File: src/rtl/cpu_pkg.sv
// Shared CPU memory-system definitions.
// Holds the MAR/MBR widths used by the memory, the memory depth, the loader
// byte width and the boot-loader state encoding.
package cpu_pkg;

  // Widths shared with the CPU's MAR and MBR.
  localparam int unsigned CPU_ADDR_W = 8;
  localparam int unsigned CPU_DATA_W = 16;

  // Number of words in the unified program/data memory.
  localparam int unsigned MEM_DEPTH = 2 ** CPU_ADDR_W;

  // The loader streams bytes; two bytes make one memory word.
  localparam int unsigned LD_BYTE_W = 8;

  // Boot sequencing states.
  typedef enum logic [1:0] {
    StClear = 2'd0,
    StLoad  = 2'd1,
    StRun   = 2'd2
  } boot_state_e;

endpackage

File: src/rtl/cpu_ram.sv
// Single-write-port, asynchronous-read RAM with no reset.
// Ports:
//   clk_i    write clock
//   we_i     write enable, written on the rising edge of clk_i
//   waddr_i  write address
//   wdata_i  write data
//   raddr_i  read address
//   rdata_o  read data, combinational from raddr_i
module cpu_ram #(
  parameter int unsigned ADDR_W = 8,
  parameter int unsigned DATA_W = 16
) (
  input  logic              clk_i,
  input  logic              we_i,
  input  logic [ADDR_W-1:0] waddr_i,
  input  logic [DATA_W-1:0] wdata_i,
  input  logic [ADDR_W-1:0] raddr_i,
  output logic [DATA_W-1:0] rdata_o
);

  localparam int unsigned Depth = 2 ** ADDR_W;

  logic [DATA_W-1:0] mem_q [Depth];

  // Contents are deliberately not reset; the boot sequencer clears them.
  always_ff @(posedge clk_i) begin
    if (we_i) begin
      mem_q[waddr_i] <= wdata_i;
    end
  end

  assign rdata_o = mem_q[raddr_i];

endmodule

File: src/rtl/boot_mem_loader.sv
// Unified program/data memory with CPU reset sequencing.
// After reset the memory is optionally zeroed (CLEAR), then a program is
// streamed in as big-endian byte pairs (LOAD), then the CPU is released from
// reset and owns the memory (RUN). ld_start reloads from RUN or restarts a
// load in progress.
// Ports:
//   clk, rst_n         clock and synchronous active-low reset
//   cpu_addr/wdata/we  CPU memory port (from MAR/MBR), writes honoured in RUN only
//   cpu_rdata          combinational read of mem[cpu_addr], valid in all states
//   cpu_rst_n          active-low reset to the CPU core, high only in RUN
//   ld_start           reload/restart pulse (ignored during CLEAR)
//   ld_valid/data/last loader byte stream, ld_ready is its handshake
//   load_done          high in RUN
//   overflow_err       sticky: image longer than memory
//   word_count         words written by the last/current load, saturates at depth
module boot_mem_loader
  import cpu_pkg::*;
#(
  parameter int unsigned ADDR_W         = CPU_ADDR_W,
  parameter int unsigned DATA_W         = CPU_DATA_W,
  parameter bit          CLEAR_ON_RESET = 1'b1
) (
  input  logic              clk,
  input  logic              rst_n,
  input  logic [ADDR_W-1:0] cpu_addr,
  input  logic [DATA_W-1:0] cpu_wdata,
  input  logic              cpu_we,
  output logic [DATA_W-1:0] cpu_rdata,
  output logic              cpu_rst_n,
  input  logic              ld_start,
  input  logic              ld_valid,
  input  logic [7:0]        ld_data,
  input  logic              ld_last,
  output logic              ld_ready,
  output logic              load_done,
  output logic              overflow_err,
  output logic [ADDR_W:0]   word_count
);

  localparam int unsigned ByteW = LD_BYTE_W;
  localparam boot_state_e ResetState = CLEAR_ON_RESET ? StClear : StLoad;
  localparam logic [ADDR_W:0] PtrOne = {{ADDR_W{1'b0}}, 1'b1};

  boot_state_e state_q, state_d;
  // One extra bit so a full image leaves ptr at depth instead of wrapping to 0.
  logic [ADDR_W:0] ptr_q, ptr_d;
  // 0: next accepted byte is the high byte of a word, 1: the low byte.
  logic            phase_q, phase_d;
  logic [ByteW-1:0] hi_q, hi_d;
  logic [ADDR_W:0] word_count_q, word_count_d;
  logic            overflow_q, overflow_d;
  logic            cpu_rst_n_q, cpu_rst_n_d;
  logic            ld_ready_q, ld_ready_d;
  logic            load_done_q, load_done_d;

  logic              ld_accept;
  logic [DATA_W-1:0] ld_word;
  logic              clr_we;
  logic              ld_we;
  logic              cpu_we_ok;

  logic              ram_we;
  logic [ADDR_W-1:0] ram_waddr;
  logic [DATA_W-1:0] ram_wdata;

  assign ld_accept = ld_valid & ld_ready_q;
  // An ld_last seen in the high phase pads the odd byte with a zero low byte.
  assign ld_word   = phase_q ? {hi_q, ld_data} : {ld_data, {ByteW{1'b0}}};
  // The CPU can only be out of reset in RUN, so its writes never collide with
  // the clear or loader writers.
  assign cpu_we_ok = cpu_we & cpu_rst_n_q;

  // Next-state logic.
  always_comb begin
    state_d      = state_q;
    ptr_d        = ptr_q;
    phase_d      = phase_q;
    hi_d         = hi_q;
    word_count_d = word_count_q;
    overflow_d   = overflow_q;
    clr_we       = 1'b0;
    ld_we        = 1'b0;

    unique case (state_q)
      StClear: begin
        clr_we = 1'b1;
        if (ptr_q[ADDR_W-1:0] == {ADDR_W{1'b1}}) begin
          state_d = StLoad;
          ptr_d   = '0;
          phase_d = 1'b0;
        end else begin
          ptr_d = ptr_q + PtrOne;
        end
      end

      StLoad: begin
        if (ld_start) begin
          // Restart wins over a coincident byte; a pending high byte is lost.
          ptr_d        = '0;
          phase_d      = 1'b0;
          word_count_d = '0;
        end else if (ld_accept) begin
          if (phase_q || ld_last) begin
            phase_d = 1'b0;
            if (!ptr_q[ADDR_W]) begin
              ld_we        = 1'b1;
              ptr_d        = ptr_q + PtrOne;
              word_count_d = word_count_q + PtrOne;
            end else begin
              // Memory full: drop the word but keep draining to ld_last.
              overflow_d = 1'b1;
            end
          end else begin
            hi_d    = ld_data;
            phase_d = 1'b1;
          end
          if (ld_last) begin
            state_d = StRun;
          end
        end
      end

      StRun: begin
        if (ld_start) begin
          state_d      = StLoad;
          ptr_d        = '0;
          phase_d      = 1'b0;
          word_count_d = '0;
        end
      end

      default: begin
        state_d = ResetState;
      end
    endcase

    // Handshake/status outputs are registered and follow the next state.
    cpu_rst_n_d = (state_d == StRun);
    load_done_d = (state_d == StRun);
    ld_ready_d  = (state_d == StLoad);
  end

  // Write-port mux: clear writer, then loader, then CPU.
  always_comb begin
    ram_we    = clr_we | ld_we | cpu_we_ok;
    ram_waddr = cpu_addr;
    ram_wdata = cpu_wdata;
    if (clr_we) begin
      ram_waddr = ptr_q[ADDR_W-1:0];
      ram_wdata = '0;
    end else if (ld_we) begin
      ram_waddr = ptr_q[ADDR_W-1:0];
      ram_wdata = ld_word;
    end
  end

  always_ff @(posedge clk) begin
    if (!rst_n) begin
      state_q      <= ResetState;
      ptr_q        <= '0;
      phase_q      <= 1'b0;
      hi_q         <= '0;
      word_count_q <= '0;
      overflow_q   <= 1'b0;
      cpu_rst_n_q  <= 1'b0;
      ld_ready_q   <= 1'b0;
      load_done_q  <= 1'b0;
    end else begin
      state_q      <= state_d;
      ptr_q        <= ptr_d;
      phase_q      <= phase_d;
      hi_q         <= hi_d;
      word_count_q <= word_count_d;
      overflow_q   <= overflow_d;
      cpu_rst_n_q  <= cpu_rst_n_d;
      ld_ready_q   <= ld_ready_d;
      load_done_q  <= load_done_d;
    end
  end

  cpu_ram #(
    .ADDR_W (ADDR_W),
    .DATA_W (DATA_W)
  ) u_cpu_ram (
    .clk_i   (clk),
    .we_i    (ram_we),
    .waddr_i (ram_waddr),
    .wdata_i (ram_wdata),
    .raddr_i (cpu_addr),
    .rdata_o (cpu_rdata)
  );

  assign cpu_rst_n    = cpu_rst_n_q;
  assign ld_ready     = ld_ready_q;
  assign load_done    = load_done_q;
  assign overflow_err = overflow_q;
  assign word_count   = word_count_q;

endmodule
File: config.mk
export PLATFORM = ihp-sg13g2
export DESIGN_NAME = boot_mem_loader
export DESIGN_NICKNAME = d
export VERILOG_FILES = /design/src/rtl/cpu_pkg.sv /design/src/rtl/cpu_ram.sv /design/src/rtl/boot_mem_loader.sv
export SDC_FILE = /design/constraint.sdc
export NUM_CORES = 2
export LEC_CHECK = 0
export BUFFER_PORTS_ARGS = -buffer_cell sg13g2_buf_2
export CAP_MARGIN = 5
export CORE_ASPECT_RATIO = 1.5
export CORE_MARGIN = 25
export CORE_UTILIZATION = 35
export CTS_CLUSTER_SIZE = 4
export DETAILED_ROUTE_END_ITERATION = 16
export GPL_TIMING_DRIVEN = 0
export PLACE_DENSITY = 0.55
export SLEW_MARGIN = 20
export SYNTH_ARGS = -nofsm -noshare
export SYNTH_HDL_FRONTEND = slang
export SYNTH_SLANG_ARGS = --single-unit
File: constraint.sdc
create_clock -name clk -period 8.3 [get_ports clk]
set_clock_uncertainty 0.15 [all_clocks]
set_input_delay 1.66 -clock clk [delete_from_list [all_inputs] [get_ports clk]]
set_output_delay 1.66 -clock clk [all_outputs]
set_load 0.02 [all_outputs]
== Word level (Yosys, flattened, before mapping) ==
Memories as Yosys holds them, arrays and structs flattened.
Index checks and enable logic that the tools add are counted.
Word-level totals
  flip-flop bits (word level): 32
  memory bits (writable): 4096
  input bits: 38
  output and inout port bits: 29
  logic and storage cells: 75
  memories kept: 1
Memory list
  u_cpu_ram.mem_q: words 256, width 16, read ports 1, clocked after Yosys merged registers in 0, write ports 1, line cpu_ram.sv:23  | logic [DATA_W-1:0] mem_q [Depth];
Cells by class
  $add $sub $neg: 2
  equality and inequality tests: 10
  multiplexer cells: 37
  bitwise gates (word level): 6
  reduce and logical (&&, ||, !) cells: 10
Operators by type and width (count)
  two-way mux 9 bit: 10
  two-way mux 16 bit: 3
  one-hot mux 9 bit (3 select lines): 1
  adder 9 x 1 -> 9 bit, second input constant: 2
  one-hot mux 9 bit (2 select lines): 1
  two-way mux 8 bit: 2
  AND reduction 5 bit: 3
  two-way mux 1 bit: 13
  AND reduction 4 bit: 3
  two-way mux 2 bit: 5
  inequality test 3 bit, second input constant: 3
  == test 8 bit, second input constant: 1
  one-hot mux 2 bit (3 select lines): 1
  == test 2 x 1 -> 1 bit, second input constant: 2
  == test 2 bit, second input constant: 2
  inequality test 2 bit, second input constant: 2
  one-hot mux 1 bit (3 select lines): 1
  nonzero test 3 bit: 1
  AND 1 bit: 2
  zero test 2 bit: 1
  NOT 1 bit: 2
  OR 1 bit: 2
  nonzero test 2 bit: 1
  logical OR 1 bit: 1

== Logic depth before layout (Yosys ltp) ==
  depth in word-level cells: 9
  depth in mapped cells: 16

== Cells and area by module ==
From an unflattened synthesis, not the netlist that was laid out.
Unflattened totals
  cells, all modules: 12575
  area total of the unflattened synthesis: 358287.9 um2
Modules (own cells, without submodules)
  cpu_ram: instances 1, cells each 12304, area each 354385.2 um2
  boot_mem_loader: instances 1, cells each 271, area each 3902.7 um2

== Least setup slack after synthesis ==
OpenSTA, ideal clock, no wires.
  kind: in2out
  start: input cpu_addr[2]
  end: output cpu_rdata[9]
  data arrival time: 3.303 ns
  setup slack: 3.187 ns
  stages: 9
  cells stage by stage: buf_4 > buf_4 > buf_4 > buf_2 > buf_2 > mux4_1 > mux4_1 > a221oi_1 > nand4_1
Between the ends
  longest elaborated chain between the ends: 1
RTL lines
  from (decl): line boot_mem_loader.sv:25  | input logic [ADDR_W-1:0] cpu_addr,
  memory read (256 x 16 bit)
  to (decl): line boot_mem_loader.sv:28  | output logic [DATA_W-1:0] cpu_rdata,
Every way passes these cells.

== Final worst setup path ==
  start: input cpu_addr[4]
  end: output cpu_rdata[3]
Same word-level chain as after synthesis.

==> results.json <==
{
  "route.metal4.wl_microns": 417800,
  "synthesis.area_sq_um": 358400,
  "wl_per_cell_microns": 84.72,
  "tapCellCount": 0,
  "num_io_pins": 67,
  "clk_latency_ns": 0.64,
  "drive_gt1_share_pct": 16.11,
  "yosysSeqAreaShare_pct": 56.40,
  "grt_overflow_total": 0,
  "dpl.cell_count": 20740,
  "dpl.hpwl_microns": 1577000,
  "final_cell_mix": "4,126 x dfrbpq_1, 4,126 x tiehi, 2,256 x o21ai_1, 2,206 x nand2_1, 2,203 x mux2_1",
  "seq_power_share_pct": 42.0,
  "crit_fanout": 16,
  "setup_violations": 11,
  "vias": 179500,
  "cts_buffers": 1425,
  "synth-compound-area-share_pct": 6.867,
  "area_growth_pct": 31.40,
  "synthCells": 14980,
  "drv_slew": 0,
  "grt_pass1_vias": 150900,
  "p_sw_uw": 11460,
  "violations": "max-capacitance violations, max-fanout violations, negative setup slack",
  "synth.avg_cell_area_sq_um": 23.93,
  "layout_setup_ws_ns": -0.2409,
  "io_buffers": 55,
  "report.power.total_uw": 64370,
  "intPower_uw": 52870,
  "core_area_sq_um": 1020000,
  "p_leak_uw": 38.30,
  "status": "finished with violations",
  "grt_max_degree": 17,
  "top_layer_used": "Metal5",
  "synth_top_area_share_pct": 56.40,
  "critical_path_arrival_ns": 6.73,
  "die_w_microns": 876.2,
  "grt_pass1_wl_microns": 2254000,
  "grt_usage_pct": 20.72,
  "end_kind": "output port",
  "cts_max_level": 8,
  "finalHoldViolations": 0,
  "ys_warn_count": 1,
  "ctsLongestPathBuffers": 5,
  "drv_fanout": 30,
  "clkTransAtPathRegs_ns": 0.02,
  "fmax_mhz": 117.1,
  "fp.dieH_microns": 1289,
  "synth_comb_area_leader": "multiplexers",
  "drtIter0Drc": 34050,
  "maxSlewHeadroom_pct": 42.63,
  "start_util_pct": 35.12,
  "cts_tree": "built",
  "nets": 22120,
  "synth_area_leaders": "dfrbpq_1 56%, mux4_1 11%, mux2_1 11%, o21ai_1 5.7%, nand2_1 4.5%",
  "synth_cell_type_count": 38,
  "route.detailed.drc": 0,
  "core.rowCount": 327,
  "power_frac_comb_pct": 4.4,
  "drt-total-wl_microns": 1885000,
  "p_sw_share_pct": 17.80,
  "clkPwrFrac_pct": 53.6,
  "antenna_found_initial": 155,
  "ir_drop_v": 0.009541,
  "rsz0062_at_grt": "true",
  "drt_pass1_iterations": 8,
  "cp.required_ns": 6.49,
  "gp_congestion": 0.6604,
  "cts_root_buf": "buf_16",
  "p_per_area_nw_per_um2": 136.7,
  "synth.largest_area_cell": "dfrbpq_1",
  "path_class": "input pin to output port",
  "avgViaCountPerCell": 8.067,
  "period_minus_slack_ns": 8.541,
  "die_area_sq_um": 1130000,
  "synth_mux_area_share_pct": 22.36,
  "hold_class": "register to register",
  "holdBufCountCts": 0,
  "metal2_length_microns": 735000,
  "synth_xor_area_share_pct": 0,
  "tns_ns": -1.254,
  "filler_cell_count": 56470,
  "metal3_length_microns": 702500,
  "start_kind": "input pin",
  "ys_ff_latch": 4126,
  "drv_cap": 5,
  "clock_sinks": 4126,
  "worst_slew_pin_slew_ns": 1.438,
  "antenna_left": 0,
  "period_share_pct": 102.9,
  "synth-simple-area-share_pct": 6.949,
  "stdcell_count": 22250
}
## timing repair
action                                  CTS  global route
endpoints found under the setup margin   16            15
setup buffers                            10             1
pin swaps                                38            29
resized for setup                       324            43
## cell type report
class                      instances  area (sq um)  area share [%]
buffer                          1790         27100           5.755
multi-input combinational       9014        129800           27.57
clock buffer                    1433         65000           13.80
clock inverter                     1         7.258        0.001541
antenna                          161         876.4          0.1861
timing repair buffer            1575         15870           3.370
inverter                          25         136.1         0.02890
tie                             4126         29940           6.359
sequential                      4126        202100           42.93
## cell usage after synthesis, drive strengths merged
master	instances
a22oi	143
a221oi	87
nand3	93
or4	10
a21oi	119
or2	17
nor2	257
mux4	1051
nor3	41
nor4	28
inv	25
tiehi	1
and4	5
and3	6
nor2b	40
and2	80
nand3b	9
o21ai	2256
or3	19
nand2	2215
nand2b	154
mux2	2209
buf	1809
nand4	156
dfrbpq	4126
a21o	19
## through the flow
step / setup slack (ns) / hold WS, ns / util, % / cell area (sq um)
floorplan: 3.187 / 0.1103 / - / 388300
global placement: -1.644 / 0.1200 / 38.10 / 388800
detailed placement: -4.160 / 0.1249 / 39.56 / 403700
finish: -0.2409 / 0.1292 / 46.14 / 470900
CTS: -0.1116 / 0.1305 / 46.03 / 469700
global route: -0.01891 / 0.1372 / 46.07 / 470200
## flip-flops by register name, indices dropped and copies added, names as in the netlist
register	cells
hi_q	8
state_q	1
ptr_q	9
u_cpu_ram.mem_q	4096
load_done	1
phase_q	1
word_count	9
overflow_err	1
## cell families (layout without fill, tap and decap cells)
family / Yosys count / count (layout)
DFF: 4126 / 4126
buffers and inverters: 1834 / 4824
other: 1 / 4287
muxes: 3260 / 3260
AOI/OAI and AO/OA: 2624 / 2624
and+or+nand+nor: 3130 / 3130
## worst max-delay path, cell delays in order
cell,delay (ns)
buf_1,0.12
buf_4,0.15
buf_1,0.23
buf_4,0.21
buf_1,0.35
buf_4,0.28
buf_2,0.39
buf_2,0.41
buf_2,0.43
buf_2,0.34
buf_2,0.33
nand2_1,0.22
a21oi_1,0.39
nor4_1,0.22
o21ai_1,0.63
buf_2,0.26
## power groups by stage
| stage | registers [uW] | clock network, uW | logic [uW] |
|---|---|---|---|
| after floorplan | 27200 | 0 | 1080 |
| after global placement | 27200 | 0 | 2390 |
| after detailed placement | 27200 | 0 | 2710 |
| after CTS | 27000 | 34100 | 2690 |
| after global routing | 27000 | 35000 | 2820 |
| final | 27000 | 34500 | 2860 |
## metal layers
layer / global-route usage (%) / vias up
Metal3: 28.59 / 18840
Metal2: 44.64 / 89600
Metal1: - / 68630
Metal5: 0.3353 / -
Metal4: 11.75 / 2420
## final timing paths
check | startpoint | end | cells after the start | slack (ns)
setup / recovery | cpu_addr[4] | cpu_rdata[3] | 16 | -0.24
hold / removal | u_cpu_ram.mem_q[243][7]$_DFFE_PP_ | u_cpu_ram.mem_q[243][7]$_DFFE_PP_ | 2 | 0.13
setup reg to reg | phase_q$_SDFFE_PN0P_ | u_cpu_ram.mem_q[186][4]$_DFFE_PP_ | 18 | 2.49
hold reg to reg | u_cpu_ram.mem_q[243][7]$_DFFE_PP_ | u_cpu_ram.mem_q[243][7]$_DFFE_PP_ | 2 | 0.13
Power figures use the tool's default switching activity.
